[config.mk]
export PLATFORM = asap7
export DESIGN_NAME = router_mesh_xy_np
export DESIGN_NICKNAME = d
export VERILOG_FILES = /design/src/rtl/router_mesh_xy_np.sv
export SDC_FILE = /design/constraint.sdc
export NUM_CORES = 2
export LEC_CHECK = 0
export BUFFER_PORTS_ARGS = -buffer_cell BUFx2_ASAP7_75t_R
export CAP_MARGIN = 5
export CORE_MARGIN = 1.2
export CORE_UTILIZATION = 45
export CORNER = WC
export CTS_CLUSTER_SIZE = 24
export DETAILED_ROUTE_END_ITERATION = 12
export PLACE_DENSITY = 0.69
export SYNTH_ARGS = -nofsm -noshare
export SYNTH_HDL_FRONTEND = slang
export SYNTH_SLANG_ARGS = --single-unit
export TNS_END_PERCENT = 50
[constraint.sdc]
# times in ps, capacitances in fF
create_clock -name clk -period 3600 [get_ports clk]
set_input_delay 360 -clock clk [delete_from_list [all_inputs] [get_ports clk]]
set_output_delay 360 -clock clk [all_outputs]
set_load 5 [all_outputs]
[src/rtl/router_mesh_xy_np.sv]
// router_mesh_xy_np
//   Single-flit packet router for one tile of a 2-D mesh NoC. There are up to
//   five ports (0 LOCAL, 1 EAST, 2 WEST, 3 NORTH, 4 SOUTH). PORT_EN removes
//   the ports that a corner or border tile does not have. Each input has a
//   FIFO. The FIFO head is routed X first, then Y. Each output has its own
//   round-robin arbiter and a registered output stage.
//   A head flit is dropped when its route is a disabled port or a U-turn.
//   A write into a full FIFO is also dropped. Both kinds of drop add to
//   drop_cnt, which saturates.
//
// Ports
//   clk        clock
//   rst        synchronous reset, active-high
//   in_data    5 x DATA_WIDTH flits, port p at [p*DATA_WIDTH +: DATA_WIDTH]
//   in_valid   per-input write strobe
//   in_full    per-input almost-full (count >= FIFO_DEPTH-2), to upstream
//   out_data   5 x DATA_WIDTH registered output flits
//   out_valid  per-output registered valid
//   out_full   per-output almost-full from the downstream receivers
//   drop_cnt   saturating count of dropped flits
module router_mesh_xy_np #(
   parameter int         DATA_WIDTH = 32,
   parameter int         FIFO_DEPTH = 8,
   parameter int         X_BITS     = 2,
   parameter int         Y_BITS     = 1,
   parameter int         ROUTER_X   = 0,
   parameter int         ROUTER_Y   = 0,
   parameter logic [4:0] PORT_EN    = 5'b11111
) (
   input  logic                    clk,
   input  logic                    rst,
   input  logic [5*DATA_WIDTH-1:0] in_data,
   input  logic [4:0]              in_valid,
   output logic [4:0]              in_full,
   output logic [5*DATA_WIDTH-1:0] out_data,
   output logic [4:0]              out_valid,
   input  logic [4:0]              out_full,
   output logic [15:0]             drop_cnt
);

   localparam int NP    = 5;
   localparam int DW    = DATA_WIDTH;
   localparam int AW    = $clog2(FIFO_DEPTH);
   localparam int CW    = AW + 1;
   localparam int DST_W = X_BITS + Y_BITS;

   localparam logic [X_BITS-1:0] MY_X = X_BITS'(ROUTER_X);
   localparam logic [Y_BITS-1:0] MY_Y = Y_BITS'(ROUTER_Y);

   localparam logic [2:0] P_LOCAL = 3'd0;
   localparam logic [2:0] P_EAST  = 3'd1;
   localparam logic [2:0] P_WEST  = 3'd2;
   localparam logic [2:0] P_NORTH = 3'd3;
   localparam logic [2:0] P_SOUTH = 3'd4;

   // Dimension-ordered route: resolve X completely before looking at Y.
   function automatic logic [2:0] xy_route(input logic [DST_W-1:0] dst);
      logic [X_BITS-1:0] dx;
      logic [Y_BITS-1:0] dy;
      dx = dst[X_BITS-1:0];
      dy = dst[DST_W-1:X_BITS];
      if (dx > MY_X)      return P_EAST;
      else if (dx < MY_X) return P_WEST;
      else if (dy > MY_Y) return P_NORTH;
      else if (dy < MY_Y) return P_SOUTH;
      else                return P_LOCAL;
   endfunction

   // (base + k) mod 5, for k in 0..4
   function automatic logic [2:0] rr_idx(input logic [2:0] base, input int k);
      int s;
      s = int'(base) + k;
      if (s >= NP) s = s - NP;
      return 3'(s);
   endfunction

   function automatic logic [15:0] sat_add(input logic [15:0] cnt, input logic [3:0] inc);
      logic [16:0] s;
      s = {1'b0, cnt} + 17'(inc);
      return s[16] ? 16'hFFFF : s[15:0];
   endfunction

   logic [DW-1:0]    fifo_mem [NP][FIFO_DEPTH];
   logic [AW-1:0]    wr_ptr   [NP];
   logic [AW-1:0]    rd_ptr   [NP];
   logic [CW-1:0]    count    [NP];
   logic [2:0]       rr_ptr   [NP];
   logic [DW-1:0]    head     [NP];
   logic [2:0]       route    [NP];
   logic [2:0]       gnt_src  [NP];
   logic [NP-1:0]    nonempty, drop_head, req_vld, wr_en, wr_acc, ovf, pop, gnt_vld;
   logic [3:0]       drop_inc;
   logic [NP*DW-1:0] data_p1;
   logic [NP-1:0]    vld_p1;
   logic [15:0]      drop_cnt_q;

   // Stage 0: input FIFOs, route compute and drop decision on each head
   for (genvar i = 0; i < NP; i++) begin : g_in
      assign head[i]      = fifo_mem[i][rd_ptr[i]];
      assign route[i]     = xy_route(head[i][DST_W-1:0]);
      assign nonempty[i]  = (count[i] != '0);
      assign drop_head[i] = nonempty[i] &&
                            (!PORT_EN[route[i]] || (i != 0 && route[i] == 3'(i)));
      assign req_vld[i]   = nonempty[i] && !drop_head[i];
      assign in_full[i]   = PORT_EN[i] && (count[i] >= CW'(FIFO_DEPTH - 2));
      assign wr_en[i]     = in_valid[i] && PORT_EN[i];
      // A full FIFO still accepts a write in a cycle where its head pops.
      assign wr_acc[i]    = wr_en[i] && ((count[i] != CW'(FIFO_DEPTH)) || pop[i]);
      assign ovf[i]       = wr_en[i] && !wr_acc[i];
   end

   // Each input requests exactly one output, so per-output grants never collide.
   always_comb begin
      gnt_vld = '0;
      for (int o = 0; o < NP; o++) gnt_src[o] = '0;
      for (int o = 0; o < NP; o++) begin
         if (PORT_EN[o] && !out_full[o]) begin
            for (int k = 0; k < NP; k++) begin
               if (!gnt_vld[o] && req_vld[rr_idx(rr_ptr[o], k)] &&
                   route[rr_idx(rr_ptr[o], k)] == 3'(o)) begin
                  gnt_vld[o] = 1'b1;
                  gnt_src[o] = rr_idx(rr_ptr[o], k);
               end
            end
         end
      end
      pop = drop_head;
      for (int o = 0; o < NP; o++)
         if (gnt_vld[o]) pop[gnt_src[o]] = 1'b1;
   end

   assign drop_inc = 4'($countones(drop_head)) + 4'($countones(ovf));

   always_ff @(posedge clk) begin
      for (int i = 0; i < NP; i++)
         if (wr_acc[i] && !rst) fifo_mem[i][wr_ptr[i]] <= in_data[i*DW +: DW];
   end

   // Stage 1: registered outputs, arbitration pointers, drop counter
   always_ff @(posedge clk) begin
      if (rst) begin
         for (int i = 0; i < NP; i++) begin
            wr_ptr[i] <= '0;
            rd_ptr[i] <= '0;
            count[i]  <= '0;
            rr_ptr[i] <= '0;
         end
         vld_p1     <= '0;
         data_p1    <= '0;
         drop_cnt_q <= '0;
      end else begin
         for (int i = 0; i < NP; i++) begin
            if (wr_acc[i]) wr_ptr[i] <= wr_ptr[i] + 1'b1;
            if (pop[i])    rd_ptr[i] <= rd_ptr[i] + 1'b1;
            count[i] <= count[i] + CW'(wr_acc[i]) - CW'(pop[i]);
         end
         for (int o = 0; o < NP; o++) begin
            vld_p1[o]            <= gnt_vld[o];
            data_p1[o*DW +: DW]  <= gnt_vld[o] ? head[gnt_src[o]] : '0;
            if (gnt_vld[o]) rr_ptr[o] <= rr_idx(gnt_src[o], 1);
         end
         drop_cnt_q <= sat_add(drop_cnt_q, drop_inc);
      end
   end

   assign out_data  = data_p1;
   assign out_valid = vld_p1;
   assign drop_cnt  = drop_cnt_q;

endmodule

Word level (Yosys, flattened, before mapping)
Memory sizes are Yosys's and may differ from the RTL's.
Index checks and enable logic that the tools add are counted.
{"block": "word_totals", "ff_bits": 181, "latch_bits": 0, "ramBits": 1345, "romBits": 40, "input_bits": 172, "out_inout_bits": 186, "word_cells": 890, "n_memories": 10}
{"name": "fifo_mem", "words": 5, "word_bits": 256, "rd": 5, "rd_ports_with_merged_regs": 0, "write_ports": 5, "line_no": "83", "rtl": "logic [DW-1:0] fifo_mem [NP][FIFO_DEPTH];"}
{"name": "count", "words": 5, "word_bits": 4, "rd": 5, "rd_ports_with_merged_regs": 0, "write_ports": 5, "line_no": "86", "rtl": "logic [CW-1:0] count [NP];"}
{"name": "rd_ptr", "words": 5, "word_bits": 3, "rd": 5, "rd_ports_with_merged_regs": 0, "write_ports": 5, "line_no": "85", "rtl": "logic [AW-1:0] rd_ptr [NP];"}
{"name": "rr_ptr", "words": 5, "word_bits": 3, "rd": 5, "rd_ports_with_merged_regs": 0, "write_ports": 5, "line_no": "87", "rtl": "logic [2:0] rr_ptr [NP];"}
{"name": "wr_ptr", "words": 5, "word_bits": 3, "rd": 5, "rd_ports_with_merged_regs": 0, "write_ports": 5, "line_no": "84", "rtl": "logic [AW-1:0] wr_ptr [NP];"}
{"name": "(name not given)", "words": 8, "word_bits": 1, "rd": 1, "rd_ports_with_merged_regs": 0, "write_ports": 0, "line_no": "103", "rtl": "(!PORT_EN[route[i]] || (i != 0 && route[i] == 3'(i)));"}
{"name": "4 more memories"}
{"block": "op_classes", "addsub": 85, "multipliers": 0, "div_mod_pow": 0, "order_cmp": 130, "eq_ne": 29, "n_shift": 0, "n_mux": 419, "n_bitwise": 70, "reduce_logical": 140}
{"op": "two-way mux 256 bit", "count": 5}
{"op": "binary-select mux 32 bit (select 3 bit)", "count": 10}
{"op": "two-way mux 32 bit", "count": 25}
{"op": "two-way mux 3 bit", "count": 163}
{"op": "demux 32 bit (select 3 bit)", "count": 5}
{"op": "binary-select mux 3 bit (select 3 bit)", "count": 25}
{"op": "greater-or-equal comparator 4 bit, second input constant", "count": 40}
{"op": "NOT 3 -> 4 bit", "count": 40}
{"op": "less-than comparator 3 x 4 -> 1 bit, second input constant", "count": 35}
{"op": "two-way mux 1 bit", "count": 138}
{"op": "greater-or-equal comparator 4 x 3 -> 1 bit, second input constant", "count": 30}
{"op": "subtractor 3 bit, second input constant", "count": 30}
{"op": "logical AND 1 bit", "count": 80}
{"op": "binary-select mux 1 bit (select 3 bit)", "count": 25}
{"op": "adder 3 x 1 -> 4 bit, second input constant", "count": 10}
{"op": "adder 3 x 2 -> 4 bit, second input constant", "count": 10}
{"op": "equality test 3 x 2 -> 1 bit, second input constant", "count": 12}
{"op": "logical NOT 1 bit", "count": 36}
{"op": "adder 3 x 1 -> 3 bit, second input constant", "count": 10}
{"op": "two-way mux 5 bit", "count": 5}
{"op": "bitwise OR 5 bit", "count": 5}
{"op": "adder 3 x 3 -> 4 bit, second input constant", "count": 5}
{"op": "adder 4 x 1 -> 4 bit", "count": 5}
{"op": "less-than comparator 4 x 1 -> 1 bit, second input constant", "count": 5}
{"op": "other kinds (23)", "count": 119}

Depth between registers and ports, before layout
An unclocked memory read counts as a cell.
{"block": "depth", "ltp_word": 64, "ltp_mapped": 34}

Least setup slack after synthesis
Ideal clock, no wire load.
{"block": "synth_timing", "kind": "reg2reg", "from": "memory rd_ptr[1][0] (netlist name)", "to": "register drop_cnt_q[5], in the netlist drop_cnt[5]", "setup_time_ps": 27.6, "arrival_time_ps": 1768.1, "required_ps": 3572.4, "setup_slack_ps": 1804.4, "stages_incl_launch_ff": 33, "path_buffers": 4, "path_cell_list": "DFFHQNx1 > INVx2 > BUFx2 > AOI211x1 > OR4x1 > AND2x2 > OR3x1 > OA211x2 > OA21x2 > OR5x1 > NOR2x1 > OR3x1 > NOR2x1 > OR3x1 > BUFx2 > OR3x1 > FAx1 > FAx1 > OR4x1 > OR4x1 > BUFx2 > FAx1 > INVx1 > MAJx2 > OR2x2 > OR3x1 > OR2x2 > OR3x1 > OR4x1 > NOR2x1 > OR5x1 > OA211x2 > BUFx2"}
{"element": "start, declared", "line_no": "85"}
{"element": "end signal, assigned", "line_no": "162", "rtl": "drop_cnt_q <= sat_add(drop_cnt_q, drop_inc);"}
{"element": "end, declared", "line_no": "95", "rtl": "logic [15:0] drop_cnt_q;"}

==> run_summary.xml <==
<?xml version="1.0" encoding="UTF-8"?>
<metrics>
  <group name="place">
    <metric name="detailedPlacementHpwl" unit="um">16400</metric>
    <metric name="pre_cts_ws" unit="ps">1356</metric>
    <metric name="gpl.final_weighted_congestion" unit="">0.602</metric>
    <metric name="buffer_ports.inserted" unit="">289</metric>
  </group>
  <group name="floorplanning">
    <metric name="initial_core_util" unit="%">45.3</metric>
    <metric name="area_of_the_placeable_core" unit="um2">2270</metric>
    <metric name="die_x" unit="um">50.2</metric>
    <metric name="dieArea" unit="um2">2520</metric>
    <metric name="rows" unit="">176</metric>
    <metric name="chipHeight" unit="um">50.2</metric>
    <metric name="top_level_ports" unit="">358</metric>
  </group>
  <group name="detailed_routing">
    <metric name="top_layer_used" unit="">M7</metric>
    <metric name="routed-wl-m3" unit="um">11600</metric>
    <metric name="post_drt_via_cell_ratio" unit="">8.18</metric>
    <metric name="dr_total_vias" unit="">70200</metric>
    <metric name="route.antenna.remaining_nets" unit="">0</metric>
    <metric name="drc" unit="">0</metric>
    <metric name="drt_first_iter_violations" unit="">1706</metric>
    <metric name="route.layer.m2.wl" unit="um">9420</metric>
    <metric name="first_pass_iters" unit="">7</metric>
    <metric name="drt_wl_total" unit="um">25000</metric>
    <metric name="routed_wire_length_per_instance" unit="um">2.91</metric>
    <metric name="dr_wl_m4" unit="um">3020</metric>
  </group>
  <group name="sta">
    <metric name="slew_violations" unit="">0</metric>
    <metric name="finalWorstSetupSlack" unit="ps">1317</metric>
    <metric name="timing.final.hold_violations" unit="">0</metric>
    <metric name="maxSlewHeadroom" unit="%">10.1</metric>
    <metric name="timing.setup.tns" unit="ps">0</metric>
    <metric name="min_period" unit="ps">2283</metric>
    <metric name="achievable-frequency" unit="GHz">0.438</metric>
    <metric name="grt_setup_unrepaired" unit="">no</metric>
    <metric name="setup-violations-final" unit="">0</metric>
    <metric name="tightest_slew" unit="ps">288</metric>
    <metric name="share_of_the_clock_period_used_by_the_worst_path_after_layout" unit="%">63.4</metric>
    <metric name="fin_worst_skew" unit="ps">16.6</metric>
  </group>
  <group name="synthesis">
    <metric name="dominantRegCellSynth" unit="">DFFHQNx1_ASAP7_75t_R</metric>
    <metric name="ys_seq_area_share" unit="%">41.3</metric>
    <metric name="synthArstFlopShare" unit="%">0</metric>
    <metric name="synth_cells" unit="">8251</metric>
    <metric name="syn-cell-area" unit="um2">1030</metric>
    <metric name="post_synth_xor_area_fraction" unit="%">0.797</metric>
    <metric name="synth_warnings" unit="">3</metric>
    <metric name="synthSimpleGateAreaFrac" unit="%">24.0</metric>
    <metric name="synth_area_leader_cell" unit="">DFFHQNx1_ASAP7_75t_R</metric>
    <metric name="postSynthAreaPerCell" unit="um2">0.124</metric>
    <metric name="combinational_family_with_the_most_area_after_synthesis" unit="">compound AO/OA/AOI/OAI gates</metric>
    <metric name="synth.distinct_cells" unit="">43</metric>
    <metric name="synth.area.top_cells" unit="">DFFHQNx1_ASAP7_75t_R, AO21x1_ASAP7_75t_R, NOR2x1_ASAP7_75t_R</metric>
    <metric name="ys_ff_latch" unit="">1453</metric>
    <metric name="synth_adder_area_share" unit="%">0.205</metric>
    <metric name="synthesized_area_fraction_occupied_by_ao_oa_aoi_and_oai_cells" unit="%">25.6</metric>
    <metric name="synth_top_cell_area_share" unit="%">41.3</metric>
  </group>
  <group name="power_and_ir_drop">
    <metric name="p_clk_share" unit="%">18.7</metric>
    <metric name="post-layout-total-power" unit="mW">1.93</metric>
    <metric name="p_sw_share" unit="%">34.2</metric>
    <metric name="p_sw" unit="mW">0.661</metric>
    <metric name="leakage_power" unit="nW">12700</metric>
    <metric name="ir_drop" unit="uV">859</metric>
    <metric name="combinationalPowerShare" unit="%">44.8</metric>
    <metric name="power_density" unit="nW/um2">1810</metric>
    <metric name="seq_power_share" unit="%">36.4</metric>
    <metric name="internal-power" unit="mW">1.26</metric>
  </group>
  <group name="cells_and_area">
    <metric name="num-nets-final" unit="">8258</metric>
    <metric name="mostFrequentLayoutCell" unit="">DFFHQNx1_ASAP7_75t_R</metric>
    <metric name="post_route_cells_drive_above_1_share" unit="%">23.9</metric>
    <metric name="most-common-layout-cells" unit="">DFFHQNx1_ASAP7_75t_R, AO21x1_ASAP7_75t_R, NOR2x1_ASAP7_75t_R, NAND2x1_ASAP7_75t_R, INVx1_ASAP7_75t_R</metric>
    <metric name="area_delta_synth_final" unit="%">4.02</metric>
    <metric name="n_antenna_cell" unit="">0</metric>
  </group>
  <group name="critical_path">
    <metric name="timing.critical_path.mode_cell" unit="">OR3x1_ASAP7_75t_R</metric>
    <metric name="worst_ep_required_time" unit="ps">3709</metric>
    <metric name="worst-setup-path-type" unit="">flop to flop</metric>
    <metric name="start_kind" unit="">flop</metric>
    <metric name="worst_setup_path_end_kind" unit="">flop</metric>
    <metric name="arrival" unit="ps">2392</metric>
    <metric name="crit_path_max_incr_delay" unit="ps">206</metric>
    <metric name="reg2regPathDepth" unit="">28</metric>
    <metric name="cpMaxStageDelayCell" unit="">FAx1_ASAP7_75t_R</metric>
    <metric name="maximum_fanout_count_along_the_critical_path" unit="">44</metric>
  </group>
  <group name="flow_run">
    <metric name="number_of_max_cap_violations" unit="">0</metric>
  </group>
  <group name="clock_tree">
    <metric name="cts_setup_buffers" unit="">0</metric>
    <metric name="total_of_cells_resized_after_clock_tree_synthesis" unit="">0</metric>
    <metric name="tritoncts_clock_tree" unit="">done</metric>
    <metric name="clock_latency_at_the_later_pin_of_the_worst_skew_pair" unit="ps">141</metric>
    <metric name="clkSinkCount" unit="">1453</metric>
    <metric name="clockBufferDepth" unit="">3</metric>
    <metric name="ctsHtreeMaxLevel" unit="">3</metric>
    <metric name="worst_setup_hold_path_clk_slew" unit="ps">22</metric>
    <metric name="numCtsBuffers" unit="">84</metric>
    <metric name="hold_buffers" unit="">0</metric>
    <metric name="root_buffer_selected_by_cts" unit="">BUFx16f_ASAP7_75t_R</metric>
  </group>
  <group name="global_routing">
    <metric name="grt_max_degree" unit="">95</metric>
    <metric name="grt_use_total" unit="%">11.4</metric>
    <metric name="wire_length_of_the_first_global_routing_pass" unit="um">36200</metric>
    <metric name="grt_pass1_vias" unit="">60900</metric>
    <metric name="grt_remaining_overflow" unit="">0</metric>
  </group>
  <group name="status">
    <metric name="status" unit="">completed</metric>
  </group>
  <group name="min_path">
    <metric name="timing.hold.worst_path_depth" unit="">1</metric>
    <metric name="hold_path_class" unit="">flop to flop</metric>
  </group>
</metrics>
## through the flow
stage	hold slack (ps)	utilization [%]	area [um2]	std cells
floorplan	84.0	-	1030	8321
global placement	89.6	45.0	1020	8432
detailed placement	90.0	45.0	1020	8432
CTS	90.5	47.1	1070	8585
global route	95.3	47.1	1070	8585
finish	89.7	47.1	1070	8585
## final cells by class
type,count,area (um2)
Timing Repair Buffer,387,30.4
Tap cell,441,12.9
Clock inverter,31,4.34
Multi-Input combinational cell,5425,520
Sequential cell,1453,424
Fill cell,10900,1200
Tie cell,71,3.11
Clock buffer,122,44.4
Inverter,655,28.9
## layer usage
layer,track usage [%],vias up
M6,0,2
M3,22.3,4242
M5,2.92,8
M2,26.6,38500
M7,0,-
M1,-,27000
M4,4.06,511
## state kept, by name, indices dropped and copies added, names as in the netlist
name and cells:
fifo_mem 1280, out_data 96, count 20, drop_cnt 16, rd_ptr 15, wr_ptr 15
rr_ptr 8, out_valid 3
## logic make-up (layout without fill, tap and decap cells)
logic type	Yosys count	after routing
and+or+nand+nor	2780	2780
DFF	1453	1453
buffers and inverters	1372	1195
adders and majority gates	11	11
xor gates and xnor gates	51	51
other	1	71
AOI/OAI and AO/OA	2583	2583
## Yosys cell counts (7+ instances only)
cell / n
DFFHQNx1_ASAP7_75t_R: 1453
AO21x1_ASAP7_75t_R: 1308
NOR2x1_ASAP7_75t_R: 1064
NAND2x1_ASAP7_75t_R: 987
BUFx2_ASAP7_75t_R: 668
INVx1_ASAP7_75t_R: 650
OA211x2_ASAP7_75t_R: 523
OA21x2_ASAP7_75t_R: 430
OR3x1_ASAP7_75t_R: 264
AND2x2_ASAP7_75t_R: 228
AOI21x1_ASAP7_75t_R: 97
AND3x1_ASAP7_75t_R: 80
OR2x2_ASAP7_75t_R: 64
OAI21x1_ASAP7_75t_R: 60
OA222x2_ASAP7_75t_R: 55
XNOR2x2_ASAP7_75t_R: 49
BUFx3_ASAP7_75t_R: 37
AO22x1_ASAP7_75t_R: 32
OR4x1_ASAP7_75t_R: 30
AND4x1_ASAP7_75t_R: 23
AO32x1_ASAP7_75t_R: 19
NOR3x1_ASAP7_75t_R: 14
AO221x1_ASAP7_75t_R: 13
OA22x2_ASAP7_75t_R: 13
AOI211x1_ASAP7_75t_R: 9
FAx1_ASAP7_75t_R: 9
NAND3x1_ASAP7_75t_R: 8
OAI22x1_ASAP7_75t_R: 8
OR5x1_ASAP7_75t_R: 8
AND5x1_ASAP7_75t_R: 7
## power groups by stage
stage	clock network, mW	logic [mW]	registers (mW)
3_3_place_gp	0	0.846	0.713
6_report	0.362	0.865	0.703
4_1_cts	0.364	0.856	0.703
5_1_grt	0.376	0.898	0.710
2_1_floorplan	0	0.752	0.694
3_5_place_dp	0	0.852	0.715
## path summary, 6_finish.rpt
path,start,end,slack (ps)
worst max-delay path,rd_ptr[1][1],drop_cnt[11],1317
worst min register to register,drop_cnt[12],drop_cnt[12],90
worst min-delay path,drop_cnt[12],drop_cnt[12],90
worst max register to register,rd_ptr[1][1],drop_cnt[11],1317
## worst max-delay path, delay by kind of cell (launching register included)
family | cells | cell delay [ps]
AOI/OAI and AO/OA | 3 | 154
adders and majority gates | 4 | 472
buffers and inverters | 3 | 235
DFF | 1 | 189
and+or+nand+nor | 18 | 1167
Note: power is estimated with default switching activity, not from simulation.
